This run uses the ASAP7 PDK with modified .lib files. The gates' delay, capacitance and power values were changed, so the results differ from those of the original ASAP7. The other PDK files (.lef, .gds, wire RC) are unchanged.

**src/rtl/ring_frequency_meter.sv**
```systemverilog
// ============================================================================
// Module   : ring_frequency_meter
// Brief    : Counts ring-oscillator edges over a programmable window and flags
//            the ring as too fast (increment) or too slow (decrement).
// Revision : 1.0
// ============================================================================
`default_nettype none

module ring_frequency_meter (
  input  logic       clk_frequency,
  input  logic       rst_frequency,
  input  logic       ring_clk,
  input  logic       init,
  input  logic [7:0] setperiod,
  input  logic [7:0] lo_limit,
  input  logic [7:0] hi_limit,
  output logic [7:0] count,
  output logic       valid,
  output logic       increment,
  output logic       decrement,
  output logic       busy
);

  typedef enum logic [1:0] {
    IDLE    = 2'd0,
    MEASURE = 2'd1,
    REPORT  = 2'd2
  } state_t;

  state_t      state;
  logic        s1, s2, s3;
  logic        edge_evt;
  logic        start;
  logic [7:0]  edge_cnt;
  logic [8:0]  win_cnt;
  logic [8:0]  win_len;
  logic [7:0]  period_q;
  logic [7:0]  lo_q;
  logic [7:0]  hi_q;

  assign edge_evt = s2 & ~s3;
  assign win_len  = (period_q == 8'd0) ? 9'd256 : {1'b0, period_q};
  // A new window opens from IDLE or directly out of REPORT.
  assign start    = init && ((state == IDLE) || (state == REPORT));

  always_ff @(posedge clk_frequency) begin
    if (rst_frequency) begin
      state     <= IDLE;
      s1        <= 1'b0;
      s2        <= 1'b0;
      s3        <= 1'b0;
      edge_cnt  <= 8'd0;
      win_cnt   <= 9'd0;
      period_q  <= 8'd0;
      lo_q      <= 8'd0;
      hi_q      <= 8'd0;
      count     <= 8'd0;
      valid     <= 1'b0;
      increment <= 1'b0;
      decrement <= 1'b0;
      busy      <= 1'b0;
    end else begin
      s1        <= ring_clk;
      s2        <= s1;
      s3        <= s2;
      valid     <= 1'b0;
      increment <= 1'b0;
      decrement <= 1'b0;

      case (state)
        IDLE: begin
          if (init) begin
            state <= MEASURE;
            busy  <= 1'b1;
          end
        end
        MEASURE: begin
          if (edge_evt) begin
            edge_cnt <= edge_cnt + 8'd1;
          end
          if (win_cnt == (win_len - 9'd1)) begin
            state   <= REPORT;
            win_cnt <= 9'd0;
          end else begin
            win_cnt <= win_cnt + 9'd1;
          end
        end
        REPORT: begin
          count <= edge_cnt;
          valid <= 1'b1;
          // Too fast takes precedence when inverted limits make both true.
          if (edge_cnt > hi_q) begin
            increment <= 1'b1;
          end else if (edge_cnt < lo_q) begin
            decrement <= 1'b1;
          end
          if (init) begin
            state <= MEASURE;
          end else begin
            state <= IDLE;
            busy  <= 1'b0;
          end
        end
        default: begin
          state <= IDLE;
          busy  <= 1'b0;
        end
      endcase

      if (start) begin
        period_q <= setperiod;
        lo_q     <= lo_limit;
        hi_q     <= hi_limit;
        edge_cnt <= 8'd0;
        win_cnt  <= 9'd0;
      end
    end
  end

endmodule

`default_nettype wire

```
**config.mk**
```make
export PLATFORM = asap7
export DESIGN_NAME = ring_frequency_meter
export DESIGN_NICKNAME = d
export VERILOG_FILES = /design/src/rtl/ring_frequency_meter.sv
export SDC_FILE = /design/constraint.sdc
export NUM_CORES = 1
export LEC_CHECK = 0
export BUFFER_PORTS_ARGS = -buffer_cell BUFx2_ASAP7_75t_R
export CAP_MARGIN = 20
export CORE_AREA = 1.2 1.2 12.6 12.8
export CORNER = TC
export DETAILED_ROUTE_END_ITERATION = 8
export DIE_AREA = 0 0 13.8 14
export GPL_TIMING_DRIVEN = 1
export PLACE_DENSITY = 0.57
export SLEW_MARGIN = 20
export SYNTH_ARGS = -nofsm -noshare
export SYNTH_HDL_FRONTEND = slang
export SYNTH_SLANG_ARGS = --single-unit
export TC_NLDM_LIB_FILES = /design/modified/asap7sc7p5t_AO_RVT_TT_nldm_211120.lib /design/modified/asap7sc7p5t_INVBUF_RVT_TT_nldm_220122.lib /design/modified/asap7sc7p5t_OA_RVT_TT_nldm_211120.lib /design/modified/asap7sc7p5t_SIMPLE_RVT_TT_nldm_211120.lib /design/modified/asap7sc7p5t_SEQ_RVT_TT_nldm_220123.lib
```
**constraint.sdc**
```tcl
# times in ps, capacitances in fF
create_clock -name clk_frequency -period 580 [get_ports clk_frequency]
set_clock_uncertainty 20 [all_clocks]
set_input_delay 116 -clock clk_frequency [delete_from_list [all_inputs] [get_ports clk_frequency]]
set_output_delay 116 -clock clk_frequency [all_outputs]
set_load 1 [all_outputs]
```
**asap7_excerpts/config.mk**
```make
# Excerpt of asap7/config.mk
# The design's config.mk overrides what is set with ?=.
export DONT_USE_CELLS          = *x1p*_ASAP7* *xp*_ASAP7*
export DONT_USE_CELLS          += SDF* ICG*
export IO_PLACER_H             ?= M4
export IO_PLACER_V             ?= M5
export MIN_ROUTING_LAYER       ?= M2
export MIN_CLK_ROUTING_LAYER   ?= M4
export MAX_ROUTING_LAYER       ?= M7
```
**asap7_excerpts/tech.lef**
```lef
# Excerpt of asap7/lef/asap7_tech_1x_201209.lef
LAYER M1
  TYPE ROUTING ;
  DIRECTION VERTICAL ;
  PITCH 0.036 ;
  WIDTH 0.018 ;
END M1
LAYER M2
  TYPE ROUTING ;
  DIRECTION HORIZONTAL ;
  WIDTH 0.018 ;
  PITCH 0.045 0.036 ;
END M2
LAYER M3
  TYPE ROUTING ;
  DIRECTION VERTICAL ;
  PITCH 0.036 ;
  WIDTH 0.018 ;
END M3
LAYER M4
  TYPE ROUTING ;
  DIRECTION HORIZONTAL ;
  PITCH 0.048 ;
  WIDTH 0.024 ;
END M4
LAYER M5
  TYPE ROUTING ;
  DIRECTION VERTICAL ;
  PITCH 0.048 ;
  WIDTH 0.024 ;
END M5
LAYER M6
  TYPE ROUTING ;
  DIRECTION HORIZONTAL ;
  PITCH 0.064 ;
  WIDTH 0.032 ;
END M6
LAYER M7
  TYPE ROUTING ;
  DIRECTION VERTICAL ;
  PITCH 0.064 ;
  WIDTH 0.032 ;
  TYPE ROUTING ;
  DIRECTION VERTICAL ;
END M7
# Excerpt of asap7/lef/asap7sc7p5t_28_R_1x_220121a.lef
SITE asap7sc7p5t
  CLASS CORE ;
  SIZE 0.054 BY 0.270 ;
END asap7sc7p5t
```
**asap7_excerpts/setRC.tcl**
```tcl
# Excerpt of asap7/setRC.tcl
# kohm/um and fF/um, for estimates until the routed wires are extracted.
set_layer_rc -layer M2 -resistance 4.62311E-02 -capacitance 1.84542E-01
set_layer_rc -layer M3 -resistance 3.63251E-02 -capacitance 1.53955E-01
set_layer_rc -layer M4 -resistance 2.03083E-02 -capacitance 1.89434E-01
set_layer_rc -layer M5 -resistance 1.93005E-02 -capacitance 1.71593E-01
set_layer_rc -layer M6 -resistance 1.18619E-02 -capacitance 1.76146E-01
set_layer_rc -layer M7 -resistance 1.25311E-02 -capacitance 1.47030E-01
set_wire_rc -signal -resistance 3.23151E-02 -capacitance 1.73323E-01
set_wire_rc -clock -resistance 5.13971E-02 -capacitance 1.44549E-01
```
**asap7_excerpts/modified/cells.lib**
```liberty
/* modified .lib (not the original values) */
/* An excerpt, not the whole library; the values are the modified ones that the flow read. Cells:
   for some kinds of gate, the type with the most instances after synthesis of the first run. It
   also covers part of the worst setup path after layout of the first run. Some of that path's arcs
   have their delay table, with only the index points near the path's slews and loads. Of an arc's
   conditions, only those that set its delay on the path are kept. The other tables are samples, cut
   to their first index points. Units and nominal conditions, the same in each file, are given once.
   Other cells, attributes and tables are omitted. */
/* /design/modified/asap7sc7p5t_AO_RVT_TT_nldm_211120.lib (modified) */
library (asap7sc7p5t_AO_RVT_TT_nldm_211120) {
  delay_model : table_lookup;
  capacitive_load_unit (1,ff);
  leakage_power_unit : "1pW";
  time_unit : "1ps";
  voltage_unit : "1V";
  input_threshold_pct_fall : 50;
  input_threshold_pct_rise : 50;
  nom_voltage : 0.7;
  output_threshold_pct_fall : 50;
  output_threshold_pct_rise : 50;
  slew_lower_threshold_pct_fall : 10;
  slew_lower_threshold_pct_rise : 10;
  slew_upper_threshold_pct_fall : 90;
  slew_upper_threshold_pct_rise : 90;
  lu_table_template (delay_template_7x7_x1) {
    variable_1 : input_net_transition;
    variable_2 : total_output_net_capacitance;
  }
  cell (AO21x1_ASAP7_75t_R) {
    area : 0.08748;
    leakage_power () {
      value : 145.6;
    }
    pin (Y) {
      direction : output;
      function : "(A1 * A2) + (B)";
      max_capacitance : 46.08;
      timing () {
        related_pin : "A1";
        timing_sense : positive_unate;
        timing_type : combinational;
        cell_rise (delay_template_7x7_x1) {
          index_1 ("5, 10");
          index_2 ("0.72, 1.44");
          values ( \
            "28.1036, 33.6196", \
            "29.971, 35.4843" \
          );
        }
      }
    }
    pin (A1) {
      direction : input;
      capacitance : 0.539344;
    }
    pin (A2) {
      direction : input;
      capacitance : 0.552919;
    }
    pin (B) {
      direction : input;
      capacitance : 0.553615;
    }
  }
}
/* /design/modified/asap7sc7p5t_INVBUF_RVT_TT_nldm_220122.lib (modified) */
library (asap7sc7p5t_INVBUF_RVT_TT_nldm_211120) {
  lu_table_template (delay_template_7x7_x1) {
    variable_1 : input_net_transition;
    variable_2 : total_output_net_capacitance;
  }
  cell (BUFx2_ASAP7_75t_R) {
    area : 0.0729;
    leakage_power () {
      value : 151.433;
    }
    pin (Y) {
      direction : output;
      function : "A";
      max_capacitance : 92.16;
      timing () {
        related_pin : "A";
        timing_sense : positive_unate;
        timing_type : combinational;
        cell_rise (delay_template_7x7_x1) {
          index_1 ("5, 10");
          index_2 ("1.44, 2.88, 5.76");
          values ( \
            "21.938, 26.2332, 33.9731", \
            "24.2409, 28.4458, 36.3276" \
          );
        }
      }
    }
    pin (A) {
      direction : input;
      capacitance : 0.400709;
    }
  }
  cell (INVx1_ASAP7_75t_R) {
    area : 0.04374;
    leakage_power () {
      value : 99.7597;
    }
    pin (Y) {
      direction : output;
      function : "!A";
      max_capacitance : 46.08;
      timing () {
        related_pin : "A";
        timing_sense : negative_unate;
        timing_type : combinational;
        cell_rise (delay_template_7x7_x1) {
          index_1 ("5, 10, 20");
          index_2 ("0.72, 1.44, 2.88");
          values ( \
            "13.3308, 18.9936, 30.0607", \
            "16.7898, 22.4187, 33.4139", \
            "22.3749, 29.4684, 40.8477" \
          );
        }
      }
    }
    pin (A) {
      direction : input;
      capacitance : 0.52074;
    }
  }
}
/* /design/modified/asap7sc7p5t_OA_RVT_TT_nldm_211120.lib (modified) */
library (asap7sc7p5t_OA_RVT_TT_nldm_211120) {
  lu_table_template (delay_template_7x7_x1) {
    variable_1 : input_net_transition;
    variable_2 : total_output_net_capacitance;
  }
  power_lut_template (power_template_7x7_x1) {
    variable_1 : input_transition_time;
    variable_2 : total_output_net_capacitance;
  }
  cell (OA211x2_ASAP7_75t_R) {
    area : 0.11664;
    leakage_power () {
      value : 150.524;
    }
    pin (Y) {
      direction : output;
      function : "(A1 * B * C) + (A2 * B * C)";
      max_capacitance : 92.16;
      internal_power () {
        related_pin : "C";
        when : "(!A1 * A2 * B)";
        rise_power (power_template_7x7_x1) {
          index_1 ("5, 10");
          index_2 ("1.44, 2.88");
          values ( \
            "0.189749, 0.195982", \
            "0.187762, 0.194135" \
          );
        }
      }
    }
    pin (A1) {
      direction : input;
      capacitance : 0.385593;
    }
    pin (A2) {
      direction : input;
      capacitance : 0.408357;
    }
    pin (B) {
      direction : input;
      capacitance : 0.311111;
    }
    pin (C) {
      direction : input;
      capacitance : 0.319519;
    }
  }
  cell (OA21x2_ASAP7_75t_R) {
    area : 0.10206;
    pin (Y) {
      direction : output;
      function : "(A1 * B) + (A2 * B)";
      max_capacitance : 92.16;
      timing () {
        related_pin : "B";
        timing_sense : positive_unate;
        timing_type : combinational;
        when : "(A1 * !A2)";
        cell_rise (delay_template_7x7_x1) {
          index_1 ("10, 20, 40, 80");
          index_2 ("1.44, 2.88, 5.76");
          values ( \
            "33.4977, 38.8646, 48.1984", \
            "36.8393, 42.1976, 51.5145", \
            "42.771, 48.1945, 57.5929", \
            "51.6733, 57.2444, 66.7483" \
          );
        }
      }
    }
    pin (A1) {
      direction : input;
      capacitance : 0.4382;
    }
    pin (A2) {
      direction : input;
      capacitance : 0.462064;
    }
    pin (B) {
      direction : input;
      capacitance : 0.452397;
    }
  }
}
/* /design/modified/asap7sc7p5t_SIMPLE_RVT_TT_nldm_211120.lib (modified) */
library (asap7sc7p5t_SIMPLE_RVT_TT_nldm_211120) {
  lu_table_template (delay_template_7x7_x1) {
    variable_1 : input_net_transition;
    variable_2 : total_output_net_capacitance;
  }
  power_lut_template (power_template_7x7_x1) {
    variable_1 : input_transition_time;
    variable_2 : total_output_net_capacitance;
  }
  cell (AND3x1_ASAP7_75t_R) {
    area : 0.08748;
    leakage_power () {
      value : 101.768;
    }
    pin (Y) {
      direction : output;
      function : "(A * B * C)";
      max_capacitance : 46.08;
    }
    pin (A) {
      direction : input;
      capacitance : 0.636935;
    }
    pin (B) {
      direction : input;
      capacitance : 0.597256;
    }
    pin (C) {
      direction : input;
      capacitance : 0.596473;
    }
  }
  cell (AND5x2_ASAP7_75t_R) {
    area : 0.2916;
    pin (Y) {
      direction : output;
      function : "(A * B * C * D * E)";
      max_capacitance : 368.64;
      timing () {
        related_pin : "B";
        timing_sense : positive_unate;
        timing_type : combinational;
        cell_rise (delay_template_7x7_x1) {
          index_1 ("40, 80, 160");
          index_2 ("5.76, 11.52, 23.04");
          values ( \
            "74.2858, 92.7391, 126.022", \
            "84.3557, 103.059, 136.629", \
            "97.6468, 116.497, 150.415" \
          );
        }
      }
    }
    pin (A) {
      direction : input;
      capacitance : 1.07721;
    }
    pin (B) {
      direction : input;
      capacitance : 1.02489;
    }
    pin (C) {
      direction : input;
      capacitance : 1.05604;
    }
    pin (D) {
      direction : input;
      capacitance : 1.02343;
    }
    pin (E) {
      direction : input;
      capacitance : 1.00973;
    }
  }
  cell (MAJx2_ASAP7_75t_R) {
    area : 0.13122;
    leakage_power () {
      value : 365.752;
    }
    pin (Y) {
      direction : output;
      function : "(A * B) + (A * C) + (B * C)";
      max_capacitance : 92.16;
      timing () {
        related_pin : "A";
        timing_sense : positive_unate;
        timing_type : combinational;
        cell_rise (delay_template_7x7_x1) {
          index_1 ("5, 10, 20");
          index_2 ("1.44, 2.88");
          values ( \
            "31.4014, 36.9734", \
            "33.5389, 39.0999", \
            "38.2261, 43.7653" \
          );
        }
      }
    }
    pin (A) {
      direction : input;
      capacitance : 0.53188;
    }
    pin (B) {
      direction : input;
      capacitance : 1.00366;
    }
    pin (C) {
      direction : input;
      capacitance : 0.853519;
    }
  }
  cell (NAND2x1_ASAP7_75t_R) {
    area : 0.08748;
    leakage_power () {
      value : 145.977;
    }
    pin (Y) {
      direction : output;
      function : "(!A) + (!B)";
      max_capacitance : 46.08;
      timing () {
        related_pin : "A";
        timing_sense : negative_unate;
        timing_type : combinational;
        cell_rise (delay_template_7x7_x1) {
          index_1 ("5, 10");
          index_2 ("0.72, 1.44");
          values ( \
            "10.6884, 13.7415", \
            "12.4553, 15.6086" \
          );
        }
      }
      internal_power () {
        related_pin : "B";
        rise_power (power_template_7x7_x1) {
          index_1 ("5, 10");
          index_2 ("0.72, 1.44, 2.88");
          values ( \
            "0.174506, 0.181447, 0.18707", \
            "0.16764, 0.173079, 0.17937" \
          );
        }
      }
    }
    pin (A) {
      direction : input;
      capacitance : 0.742637;
    }
    pin (B) {
      direction : input;
      capacitance : 0.742748;
    }
  }
  cell (NOR2x1_ASAP7_75t_R) {
    area : 0.08748;
    leakage_power () {
      value : 91.0897;
    }
    pin (Y) {
      direction : output;
      function : "(!A * !B)";
      max_capacitance : 46.08;
      timing () {
        related_pin : "A";
        timing_sense : negative_unate;
        timing_type : combinational;
        cell_rise (delay_template_7x7_x1) {
          index_1 ("5, 10, 20");
          index_2 ("0.72, 1.44");
          values ( \
            "14.9088, 19.4157", \
            "17.3242, 21.8666", \
            "21.159, 26.2137" \
          );
        }
      }
    }
    pin (A) {
      direction : input;
      capacitance : 0.781061;
    }
    pin (B) {
      direction : input;
      capacitance : 0.7934;
    }
  }
  cell (OR3x1_ASAP7_75t_R) {
    area : 0.08748;
    leakage_power () {
      value : 116.568;
    }
    pin (Y) {
      direction : output;
      function : "(A) + (B) + (C)";
      max_capacitance : 46.08;
      timing () {
        related_pin : "A";
        timing_sense : positive_unate;
        timing_type : combinational;
        cell_rise (delay_template_7x7_x1) {
          index_1 ("5, 10, 20");
          index_2 ("0.72, 1.44");
          values ( \
            "17.1631, 21.1108", \
            "19.3247, 23.265", \
            "23.0335, 26.9833" \
          );
        }
      }
    }
    pin (A) {
      direction : input;
      capacitance : 0.455462;
    }
    pin (B) {
      direction : input;
      capacitance : 0.425858;
    }
    pin (C) {
      direction : input;
      capacitance : 0.426078;
    }
  }
  cell (XNOR2x1_ASAP7_75t_R) {
    area : 0.17496;
    pin (Y) {
      direction : output;
      function : "(A * B) + (!A * !B)";
      max_capacitance : 46.08;
      timing () {
        related_pin : "B";
        timing_sense : positive_unate;
        timing_type : combinational;
        when : "A";
        cell_rise (delay_template_7x7_x1) {
          index_1 ("40, 80");
          index_2 ("0.72, 1.44");
          values ( \
            "38.5143, 41.585", \
            "46.7899, 49.9731" \
          );
        }
      }
    }
    pin (A) {
      direction : input;
      capacitance : 1.21565;
    }
    pin (B) {
      direction : input;
      capacitance : 1.21308;
    }
  }
  cell (XNOR2x2_ASAP7_75t_R) {
    area : 0.16038;
    leakage_power () {
      value : 333.517;
    }
    pin (Y) {
      direction : output;
      function : "(A * B) + (!A * !B)";
      max_capacitance : 92.16;
    }
    pin (A) {
      direction : input;
      capacitance : 0.778124;
    }
    pin (B) {
      direction : input;
      capacitance : 0.752278;
    }
  }
}
/* /design/modified/asap7sc7p5t_SEQ_RVT_TT_nldm_220123.lib (modified) */
library (asap7sc7p5t_SEQ_RVT_TT_nldm_220123) {
  lu_table_template (delay_template_7x7) {
    variable_1 : input_net_transition;
    variable_2 : total_output_net_capacitance;
  }
  power_lut_template (passive_power_template_7x1) {
    variable_1 : input_transition_time;
  }
  cell (DFFHQNx1_ASAP7_75t_R) {
    area : 0.2916;
    leakage_power () {
      value : 344.606;
    }
    pin (QN) {
      direction : output;
      function : "IQN";
      max_capacitance : 46.08;
      timing () {
        related_pin : "CLK";
        timing_sense : non_unate;
        timing_type : rising_edge;
        cell_rise (delay_template_7x7) {
          index_1 ("20, 40, 80");
          index_2 ("1.44, 2.88, 5.76, 11.52");
          values ( \
            "93.6365, 106.733, 128.689, 167.686", \
            "102.551, 115.657, 137.607, 176.626", \
            "114.808, 127.922, 149.878, 188.889" \
          );
        }
      }
    }
    pin (CLK) {
      direction : input;
      capacitance : 0.455747;
      internal_power () {
        when : "(!D * !QN)";
        fall_power (passive_power_template_7x1) {
          index_1 ("5, 10, 20");
          values ( \
            "0.688604, 0.684486, 0.677407" \
          );
        }
      }
    }
    pin (D) {
      direction : input;
      capacitance : 0.536469;
    }
    ff (IQN,IQNN) {
      clocked_on : "CLK";
      next_state : "!D";
    }
  }
}
```
(results with the modified .lib)
# Word level (Yosys, flattened, before mapping)
# Cells that the tools add are included.
op_classes:
  n_addsub: 3
  order_cmp: 2
  eq_ne: 6
  n_mux: 12
  bitwise: 4
  n_reduce_logical: 10
op_table:
  columns: ["cell", "n"]
  rows:
  - ["9-bit 2-to-1 mux", 2]
  - ["9-bit by 1-bit adder with 9-bit output, second input constant", 1]
  - ["9-bit == test", 1]
  - ["9-bit by 1-bit subtractor with 9-bit output, second input constant", 1]
  - ["8-bit by 1-bit adder with 8-bit output, second input constant", 1]
  - ["8-bit greater-than comparator", 1]
  - ["8-bit zero test", 1]
  - ["8-bit < comparator", 1]
  - ["1-bit 2-to-1 mux", 6]
  - ["2-bit inequality test, second input constant", 3]
  - ["2-bit case mux with 3 select lines", 1]
  - ["2-bit 2-to-1 mux", 2]
  - ["2-bit AND reduction", 2]
  - ["2-bit OR reduction", 2]
  - ["1-bit inverter", 3]
  - ["1-bit case mux with 3 select lines", 1]
  - ["3-bit AND reduction", 1]
  - ["3-bit OR reduction", 1]
  - ["2-bit by 1-bit == test with 1-bit output, second input constant", 1]
  - ["2-bit == test, second input constant", 1]
  - ["2-bit zero test", 1]
  - ["1-bit bitwise AND", 1]
  - ["1-bit logical AND", 1]
  - ["1-bit logical OR", 1]
word_totals:
  reg_bits: 58
  inputBits: 28
  out_inout_bits: 12
  wordCells: 51

# Logic depth before layout (Yosys ltp)
# Gate-level depths: netlist of the first run.
logic_depth:
  word_depth: 6
  mapped_depth: 8
  mapped_depth_nobuf: 6

# Worst setup path after synthesis of the first run
# Ideal clock, no wire load.
synth_timing:
  kind: "register to register"
  from: "reg state[1]"
  to: "reg edge_cnt[7]"
  setup_ps: 33.6
  arrival_time_ps: 409.4
  required_time_ps: 526.4
  path_slack_ps: 117.0
  path_stages_with_launch: 7
  path_buffers: 0
  synth_period_minus_slack_ps: 463.0
  cell_sequence: "DFFHQNx1 INVx2 OR5x1 OR4x1 OR4x1 XOR2x2 AND2x2"
synth_via:
  elab_chain_cells: 4
  elab_cells_between_ends: 7
  cone_classes: "eq/ne (2); reduce/logical (5)"
synth_rtl:
  columns: ["item", "line", "rtl"]
  rows:
  - ["from (decl)", "30", "state_t state;"]
  - ["from (signal assigned)", "48", "state <= IDLE;"]
  - ["from (signal assigned)", "73", "state <= MEASURE;"]
  - ["from (signal assigned)", "82", "state <= REPORT;"]
  - ["2-bit == test / 2-bit zero test (equally long branches)", "44", "assign start = init && ((state == IDLE) || (state == REPORT));"]
  - ["1-bit logical OR", "44", null]
  - ["1-bit logical AND", "44", null]
  - ["2-bit OR reduction (no line)", null, null]
  - ["to (signal assigned)", "79", "edge_cnt <= edge_cnt + 8'd1;"]
  - ["to (decl)", "34", "logic [7:0] edge_cnt;"]
# Several ways; a longest one is shown, not always the timed one.
# A chain may end at the register's enable or synchronous reset.

# Worst setup path after layout of the first run
layout_timing:
  from: "reg period_q[1]"
  to: "reg state[1]"
layout_via:
  elab_chain_cells: 6
layout_rtl:
  columns: ["item", "line", "rtl"]
  rows:
  - ["from (decl)", "37", "logic [7:0] period_q;"]
  - ["from (signal assigned)", "111", "period_q <= setperiod;"]
  - ["8-bit zero test", "42", "assign win_len = (period_q == 8'd0) ? 9'd256 : {1'b0, period_q};"]
  - ["9-bit 2-to-1 mux (*)", "42", null]
  - ["9-bit by 1-bit subtractor with 9-bit output (*)", "81", "if (win_cnt == (win_len - 9'd1)) begin"]
  - ["9-bit == test (*)", "81", null]
  - ["2-bit inequality test (no line) (*)", null, null]
  - ["2-bit AND reduction (no line) (*)", null, null]
  - ["to (signal assigned)", "82", null]
  - ["to (signal assigned)", "98", "state <= MEASURE;"]
  - ["to (signal assigned)", "100", "state <= IDLE;"]
# Every way passes the cells marked *; elsewhere a longest branch is shown, timed or not.

# Use of the excerpt's cells after synthesis of the first run
synth_cell_usage:
  columns: ["lib_cell", "n", "total_area_um2"]
  rows:
  - ["DFFHQNx1", 58, 16.913]
  - ["BUFx2", 49, 3.572]
  - ["NAND2x1", 43, 3.762]
  - ["OA211x2", 39, 4.549]
  - ["INVx1", 39, 1.706]
  - ["AND3x1", 15, 1.312]
  - ["OR3x1", 15, 1.312]
  - ["XNOR2x2", 12, 1.925]
  - ["OA21x2", 6, 0.612]
  - ["MAJx2", 5, 0.656]
  - ["NOR2x1", 5, 0.437]
  - ["AO21x1", 4, 0.350]
  - ["AND5x2", 1, 0.292]
  - ["XNOR2x1", 1, 0.175]
  - ["other types (20)", 57, 6.955]
  - ["all cells", 349, 44.527]

# Cell delays on the worst setup path of the routed design of the first run
# With extracted wires. A load is pins plus wire; the timer also models wire resistance, so a delay can differ from the table's value at that load.
layout_path_start:
  kind: "register to register"
  launch_clk_at_ps: 76.2
layout_path_arcs:
  columns: ["lib_cell", "pins", "edge_in_out", "input_wire_delay_ps", "in_slew_ps", "load_cap_fF", "arc_delay_ps"]
  rows:
  - ["DFFHQNx1", "CLK->QN", "rise->rise", 0.0, 24.7, 5.53, 128.8]
  - ["AND5x2", "B->Y", "rise->rise", 0.5, 99.7, 5.70, 87.2]
  - ["XNOR2x1", "B->Y", "rise->rise", 0.3, 51.6, 0.50, 39.9]
  - ["OA21x2", "A2->Y", "rise->rise", 0.0, 25.2, 0.77, 36.1]
  - ["AND4x2", "D->Y", "rise->rise", 0.1, 16.1, 3.28, 60.8]
  - ["OA21x2", "B->Y", "rise->rise", 0.3, 35.6, 0.77, 38.9]
  - ["AND4x2", "D->Y", "rise->rise", 0.1, 14.1, 0.57, 48.4]
layout_capture:
  arrival_time_ps: 517.7
  required_time_ps: 617.2
  path_slack_ps: 99.5

(results with the modified .lib)
==> impl_metrics.csv, run 1 <==
group,metric,value,unit
sta,fin_tns_setup,0,ps
die,initial_utilization,34.6,%
die,core,129,um2
power,leakage,55.7,nW
logic_synthesis,ys_types,34,
die,core.rowCount,42,
critical_path,crit_fanout,7,
cells_and_area,diodes,0,
power,ir_worst_vdd,1.44,mV
cells_and_area,post_route_cells_drive_above_1_share,41.0,%
global_routing,grt_util_all_layers,5.07,%
logic_synthesis,ys_seq_area_share,38.0,%
global_routing,grt_max_degree,52,
sta,fmax,2.08,GHz
critical_path,crit_path_end_kind,"flip-flop",
die,fp.dieArea,193,um2
logic_synthesis,async_flop_share,0,%
power,power_density,6800,nW/um2
route,wl_per_cell,1.78,um
min_path,min_path_type,"in2reg",
logic_synthesis,synthTopCellsByArea,"DFFHQNx1 38%, OA211x2 10%, NAND2x1 8.4%, BUFx2 8.0%, XNOR2x2 4.3%",
sta,final-hold-violation-count,0,
route,drt_iter0_drc,44,
route,ant_nets,0,
cells_and_area,area_growth,9.73,%
place,port_buffers,39,
logic_synthesis,syn_area_per_cell,0.128,um2
place,dp_cells,424,
logic_synthesis,synth_top_area_cell,"DFFHQNx1",
logic_synthesis,synth_area,44.5,um2
sta,fin_ws,99.5,ps
route,vias_per_cell,6.37,
route,wl_m2,372,um
sta,fin_crit_sh,82.8,%
clock_network,cts.sink_count,58,
die,die_w,13.8,um
logic_synthesis,synth_flop_cell,"DFFHQNx1",
power,p_total,0.000332,W
route,drt-total-wl,785,um
critical_path,arrival,518,ps
logic_synthesis,syn-num-nets,377,
clock_network,clk_pin_slew,26,ps
sta,drv_slew,0,
sta,setup_viol,0,
sta,period_needed,480,ps
clock_network,cts_tree,"done",
clock_network,cts_setup_buffers,0,
cells_and_area,finalNetCount,379,
critical_path,cp-start-kind,"flip-flop",
clock_network,cts_resized,0,
job,maxCapViolCount,0,
logic_synthesis,yosysWarnings,1,
global_routing,grt_pass1_wl,1240,um
global_routing,grt_overflow_total,0,
sta,worst_pin_slew,158,ps
logic_synthesis,synth_top_area_share,38.0,%
route,vias,2804,
clock_network,cts_root_buffer,"BUFx4",
sta,slew_headroom,50.5,%
sta,rsz0062_at_grt,"false",
route,drc,0,
status,status,"complete, no violations",
clock_network,htree_levels,3,
cells_and_area,final_cells,440,
place,gp_congestion,0.559,
clock_network,cts_buffers,9,
die,fp.dieH,14,um
logic_synthesis,synth_commonest_cells,"58 x DFFHQNx1, 49 x BUFx2, 43 x NAND2x1",
critical_path,critPathRequiredTime,617,ps
clock_network,clkLatencyLatePin,78,ps
clock_network,clock_path_buffers,2,
place,place_ws,99.5,ps
clock_network,holdBufCountCts,0,
global_routing,grt_pass1_vias,2502,
place,place_hpwl,577,um
critical_path,path_class,"reg2reg",
route,dr_wl_m3,330,um
route,route.m4.wl,56,um
logic_synthesis,syn_inst,349,
logic_synthesis,ys_seq_elements,58,
route,dr.pass1.iters,4,
die,ios,40,
logic_synthesis,synthMostInstantiatedCell,"DFFHQNx1",
## metal layers
| layer | global-route usage (%) | part of all wire [%] | up-vias |
|---|---|---|---|
| M6 | 0 | 0 | 0 |
| M3 | 8.40 | 42 | 113 |
| M4 | 1.96 | 7.1 | 22 |
| M1 | - | - | 1161 |
| M5 | 2.19 | 3.4 | 0 |
| M2 | 12.6 | 47 | 1508 |
| M7 | 0 | 0 | - |
## stage by stage
stage          util, %  hold slack, ps  instance area (um2)
4_1_cts           38.0            32.6                 48.9
2_1_floorplan        -            62.2                 44.5
3_5_place_dp      36.0            65.7                 46.3
5_1_grt           38.0            29.6                 48.9
3_3_place_gp      36.0            65.3                 46.3
6_report          38.0            36.0                 48.9
## state kept, by name, summed over array words and instances, names as in the netlist
register / cells
s2: 1
valid: 1
count: 8
s3: 1
increment: 1
busy: 1
decrement: 1
period_q: 8
s1: 1
state: 2
hi_q: 8
edge_cnt: 8
win_cnt: 9
lo_q: 8
## layout make-up
class | instances | area (um2)
Multi-Input combinational cell | 199 | 22.0
Timing Repair Buffer | 43 | 3.19
Clock buffer | 14 | 2.41
Fill cell | 629 | 79.7
Tap cell | 84 | 2.45
Inverter | 40 | 1.76
Clock inverter | 2 | 0.175
Sequential cell | 58 | 16.9
## cell usage in the layout, fill, tap and decap left out, drive strengths merged
cell type and instances:
NOR3 1, AO222 1, AND5 2, OA221 1, OR4 4, AOI22 1, OR5 2, MAJ 5
OA222 1, NAND2 43, AND4 14, AO221 1, NOR2 5, XOR2 7, OA21 6, DFFHQN 58
OA211 39, AOI211 3, AND3 15, INV 42, BUF 57, OR2 3, AND2 7, OR3 15
OAI21 5, AO21 4, XNOR2 13, OA31 1
## critical path: stages (launching register included)
cell and delay [ps]:
DFFHQNx1 129, AND5x2 87, XNOR2x1 40, OA21x2 36, AND4x2 61, OA21x2 39, AND4x2 48
## logic make-up (layout without fill, tap and decap cells)
group / Yosys count / in the layout / synth area share [%]
AOI/OAI and AO/OA: 63 / 63 / 17.3
and+or+nand+nor: 111 / 111 / 23.3
buffers and inverters: 92 / 99 / 12.7
DFF: 58 / 58 / 38.0
xor gates and xnor gates: 20 / 20 / 7.24
adders and majority gates: 5 / 5 / 1.47
## where the power goes
part	switching (W)	internal (W)
registers	0.00000598	0.000150
clock network	0.0000441	0.0000898
logic	0.0000174	0.0000252
## worst paths after layout
path	startpoint	slack, ps	depth (start not counted)	endpoint
max	period_q[1]$_SDFFE_PP0P_	100	6	state[1]$_SDFFE_PP0P_
min	ring_clk	36	2	s1$_SDFF_PP0_
max reg2reg	period_q[1]$_SDFFE_PP0P_	100	6	state[1]$_SDFFE_PP0P_
min reg2reg	s1$_SDFF_PP0_	65	1	s2$_SDFF_PP0_
(Power assumes the default switching activity.)
==> run 2: changes to the inputs <==
Settings changed: PLACE_DENSITY 0.57 to 0.59.
Clock period 580 ps to 415 ps, I/O delays scaled along.
(results with the modified .lib)
==> impl_metrics.csv, run 2 (synthesized netlist as in run 1, its figures left out) <==
group,metric,value,unit
sta,drv_slew,0,
place,place_ws,-27.3,ps
power,power_density,8840,nW/um2
clock_network,cts_buffers,9,
sta,worst_pin_slew,86.0,ps
place,port_buffers,39,
min_path,min_path_type,"in2reg",
clock_network,clkLatencyLatePin,79,ps
critical_path,reg2reg_depth,8,
critical_path,crit_chain,"BUFx3 -> AND5x2 -> XNOR2x1 -> OA21x2 -> AND4x2 -> BUFx6f -> AND4x1 -> AOI211x1",
cells_and_area,post_route_cells_drive_above_1_share,48.9,%
clock_network,clock_path_buffers,2,
sta,hold_ws,22.4,ps
critical_path,path_class,"reg2reg",
clock_network,cts_tree,"done",
critical_path,cp-start-kind,"flip-flop",
route,drt-total-wl,830,um
clock_network,cts.sink_count,58,
power,p_total,0.000473,W
min_path,worstHoldPathCells,2,
place,dp_cells,467,
die,die_w,13.8,um
die,ios,40,
power,p_switching,0.0000965,W
global_routing,grt_util_all_layers,5.50,%
job,maxCapViolCount,0,
sta,slew_headroom,73.1,%
global_routing,grt_overflow_total,0,
cells_and_area,finalNetCount,430,
die,fp.dieArea,193,um2
status,failed_checks,"setup timing",
power,p_clk_share,39.0,%
critical_path,critPathMaxStageDelay,86,ps
die,initial_utilization,34.6,%
route,wl_per_cell,1.69,um
cells_and_area,area_growth,20.0,%
sta,fin_ws,-22.5,ps
critical_path,crit_fanout,5,
sta,final-hold-violation-count,0,
cells_and_area,final_common_cell,"DFFHQNx1",
critical_path,critical_path.top_delay_family,"simple AND/OR/NAND/NOR gates",
sta,fin_crit_sh,105,%
clock_network,clk_pin_slew,27,ps
critical_path,critical_path_depth,8,
global_routing,grt_max_degree,52,
global_routing,grt_pass1_vias,2840,
cells_and_area,mostFrequentLayoutCells,"58 x DFFHQNx1, 51 x BUFx3, 43 x NAND2x1",
route,vias,3012,
clock_network,cts_resized,0,
power,p_int,0.000376,W
power,pwr-share-seq,45.5,%
cells_and_area,fin_util,41.6,%
cells_and_area,fill_cells,635,
critical_path,crit_buf_inv,2,
die,fp.dieH,14,um
global_routing,grt_pass1_wl,1350,um
power,pwr-share-comb,15.5,%
clock_network,cts_root_buffer,"BUFx4",
critical_path,arrival,483,ps
route,drc,0,
route,ant_nets,0,
sta,fmax,2.29,GHz
cells_and_area,largest-register,"win_cnt",
critical_path,crit_path_end_kind,"flip-flop",
status,status,"complete, but fails checks",
critical_path,critPathRequiredTime,460,ps
power,ir_worst_vdd,2.47,mV
power,netSwitchingFraction,20.4,%
route,drt_iter0_drc,37,
sta,setup_viol,10,
place,gp_congestion,0.531,
cells_and_area,diodes,0,
die,core,129,um2
place,place_hpwl,604,um
cells_and_area,largest_reg_flops,9,
cells_and_area,final_cells,491,
die,core.rowCount,42,
sta,rsz0062_at_grt,"true",
route,vias_per_cell,6.13,
route,dr.pass1.iters,3,
critical_path,critPathSlowestCell,"DFFHQNx1",
sta,period_needed,437,ps
clock_network,htree_levels,3,
power,leakage,65.8,nW
[run 2: cell types whose count changed in the layout (fill, tap and decap cells not counted)]
cell	change
INVx1	-2
INVx2	+2
BUFx3	+45
BUFx2	+2
INVx5	-1
INVx3	+2
BUFx6f	+3
[run 2: path summary, 6_finish.rpt]
path,start,end,slack (ps)
worst max-delay path,period_q[1]$_SDFFE_PP0P_,state[0]$_SDFFE_PP0P_,-22
worst min-delay path,setperiod[7],period_q[7]$_SDFFE_PP0P_,22
worst max register to register,period_q[1]$_SDFFE_PP0P_,state[0]$_SDFFE_PP0P_,-22
worst min register to register,s1$_SDFF_PP0_,s2$_SDFF_PP0_,63
[run 2: layout make-up]
cell class	count	area [um2]	share of cell area, %
clock buffer	13	2.32	4.34
sequential	58	16.9	31.6
tap	84	2.45	4.58
inverter	40	1.79	3.36
clock inverter	3	0.219	0.409
timing repair buffer	94	7.80	14.6
multi-input combinational	199	22.0	41.1
[run 2: repair_timing]
action                     in CTS  in global routing
pin swaps                       3                  2
hold buffers                    1                  1
setup buffers                   5                  1
hold endpoints to repair        1                  2
setup endpoints to repair      12                 12
[run 2: power by group through the flow]
stage	combinational, W	clock (W)	sequential, W
finish	0.0000733	0.000184	0.000215
global route	0.0000769	0.000193	0.000216
floorplan	0.0000595	0	0.000223
CTS	0.0000736	0.000186	0.000215
detailed placement	0.0000715	0	0.000224
global placement	0.0000708	0	0.000224
[run 2: per-stage QoR]
| stage | TNS (ps) | area, um2 |
|---|---|---|
| after floorplan | -195 | 44.6 |
| after global placement | -196 | 50.2 |
| after detailed placement | -255 | 50.2 |
| after CTS | -162 | 53.3 |
| after global routing | -265 | 53.5 |
| final | -153 | 53.5 |
[run 2: per-layer routing]
metal	global-route usage, %	routed length (um)	up-vias	part of all wire [%]
M1	-	-	1264	-
M2	12.3	370	1612	45
M3	10.1	379	104	46
M4	1.92	45	32	5.4
M5	2.77	35	0	4.2
M6	0	0	0	0
M7	0	0	-	0
==> run 3: changes to the inputs <==
Settings changed: RECOVER_POWER from default to 50.
(results with the modified .lib)
==> impl_metrics.csv, run 3 (synthesized netlist as in run 1, its figures left out) <==
group,metric,value,unit
cells_and_area,post_route_cells_drive_above_1_share,48.6,%
sta,worst_pin_slew,116,ps
sta,final-hold-violation-count,0,
power,p_clk_share,39.0,%
cells_and_area,mostFrequentLayoutCells,"58 x DFFHQNx1, 47 x BUFx3, 45 x BUFx2",
min_path,min_to,"period_q[7]$_SDFFE_PP0P_",
clock_network,clk_pin_slew,27,ps
clock_network,cts_resized,0,
critical_path,cp-start-kind,"flip-flop",
route,wl_per_cell,1.69,um
critical_path,crit_path_end_kind,"flip-flop",
place,gp_congestion,0.531,
critical_path,r2r-start,"period_q[1]$_SDFFE_PP0P_",
route,vias_per_cell,6.12,
power,ir_worst_vdd,2.47,mV
critical_path,reg2reg_depth,8,
clock_network,clkLatencyLatePin,79,ps
place,dpl_cell_area,50.2,um2
clock_network,cts_root_buffer,"BUFx4",
sta,fmax,2.29,GHz
die,initial_utilization,34.6,%
clock_network,cts.sink_count,58,
global_routing,grt_pass1_wl,1350,um
route,drc,0,
sta,rsz0062_at_grt,"true",
place,port_buffers,39,
die,fp.dieArea,193,um2
cells_and_area,diodes,0,
power,p_int,0.000376,W
critical_path,r2r_slack,-22,ps
critical_path,critPathRequiredTime,460,ps
job,maxCapViolCount,0,
sta,period_needed,437,ps
global_routing,grt_max_degree,52,
sta,fin_crit_sh,105,%
cells_and_area,final_common_cell,"DFFHQNx1",
power,pwr-share-seq,45.5,%
min_path,worstHoldPathCells,2,
power,power_density,8850,nW/um2
cells_and_area,final_cell_area,53.4,um2
clock_network,clock_path_buffers,2,
global_routing,grt_pass1_vias,2840,
place,place_hpwl,604,um
sta,setup_viol,10,
global_routing,grt_util_all_layers,5.50,%
route,ant_nets,0,
route,drt-total-wl,830,um
route,dr.pass1.iters,3,
die,ios,40,
power,p_switching,0.0000965,W
min_path,min_path_type,"in2reg",
cells_and_area,largest_reg_flops,9,
critical_path,regToRegEndpoint,"state[0]$_SDFFE_PP0P_",
clock_network,cts_buffers,9,
critical_path,arrival,482,ps
cells_and_area,finalNetCount,430,
die,fp.dieH,14,um
sta,drv_slew,0,
die,core.rowCount,42,
power,leakage,65.5,nW
clock_network,htree_levels,3,
min_path,hold_start,"setperiod[7]",
cells_and_area,largest-register,"win_cnt",
sta,hold_ws,22.5,ps
sta,fin_ws,-22.2,ps
sta,slew_headroom,63.6,%
sta,fin_tns_setup,-153,ps
power,netSwitchingFraction,20.4,%
cells_and_area,area_growth,19.9,%
global_routing,grt_overflow_total,0,
status,status,"complete, but fails checks",
status,failed_checks,"setup timing",
critical_path,crit_fanout,5,
die,core,129,um2
die,die_w,13.8,um
clock_network,cts_tree,"done",
power,pwr-share-comb,15.5,%
route,vias,3003,
route,drt_iter0_drc,37,
critical_path,path_class,"reg2reg",
run 3: changes by cell type in the layout (fill, tap and decap cells not counted):
cell   delta
BUFx2     +4
BUFx3     -4
INVx1     +1
INVx2     -1
run 3: critical path, stage by stage, from the launching register on:
cell and delay (ps):
DFFHQNx1 86, BUFx3 34, AND5x2 69, XNOR2x1 38, OA21x2 36, AND4x2 49, BUFx6f 26, AND4x1 44
AOI211x1 21
run 3: power by group through the flow:
stage	registers [W]	clock network (W)	logic [W]
after floorplan	0.000223	0	0.0000595
after global routing	0.000216	0.000193	0.0000768
after global placement	0.000224	0	0.0000708
final	0.000215	0.000184	0.0000732
after CTS	0.000215	0.000186	0.0000736
after detailed placement	0.000224	0	0.0000715
run 3: timing repair:
action,4_1_cts,5_1_grt
hold endpoints to repair,1,2
pin swaps,3,2
hold buffers,1,1
setup buffers,5,1
setup endpoints to repair,12,12
gates cloned,0,0
run 3: metal layers:
layer | global-route usage [%] | vias up | routed length, um
M7 | 0 | - | 0
M4 | 1.92 | 32 | 45
M1 | - | 1264 | -
M6 | 0 | 0 | 0
M5 | 2.77 | 0 | 35
M3 | 10.1 | 102 | 379
M2 | 12.3 | 1605 | 371
run 3: cell type report:
class,count,area [um2]
fillers,636,75.2
multi-input cells,199,22.0
flip-flops and latches,58,16.9
repair buffers,94,7.74
well taps,84,2.45
clock buffers,13,2.32
inverters,40,1.78
clock inverters,3,0.219
run 3: metrics by stage:
step | util (%) | total power (W) | setup slack, ps | std cells
final | 41.5 | 0.000473 | -22.2 | 491
after detailed placement | 39.0 | 0.000295 | -27.3 | 467
after global routing | 41.5 | 0.000486 | -33.1 | 491
after global placement | 39.0 | 0.000294 | -21.4 | 467
after CTS | 41.4 | 0.000475 | -25.3 | 489
after floorplan | - | 0.000283 | -32.2 | 349
run 3: worst max-delay path by stage:
stage	from	endpoint	slack [ps]	depth (start not counted)
2_1_floorplan	period_q[3]$_SDFFE_PP0P_	state[1]$_SDFFE_PP0P_	-32	6
3_3_place_gp	period_q[2]$_SDFFE_PP0P_	win_cnt[7]$_SDFFE_PP0P_	-21	6
3_5_place_dp	period_q[2]$_SDFFE_PP0P_	state[1]$_SDFFE_PP0P_	-27	6
4_1_cts	period_q[1]$_SDFFE_PP0P_	state[0]$_SDFFE_PP0P_	-25	8
5_1_grt	period_q[1]$_SDFFE_PP0P_	state[0]$_SDFFE_PP0P_	-33	8
6_report	period_q[1]$_SDFFE_PP0P_	state[0]$_SDFFE_PP0P_	-22	8
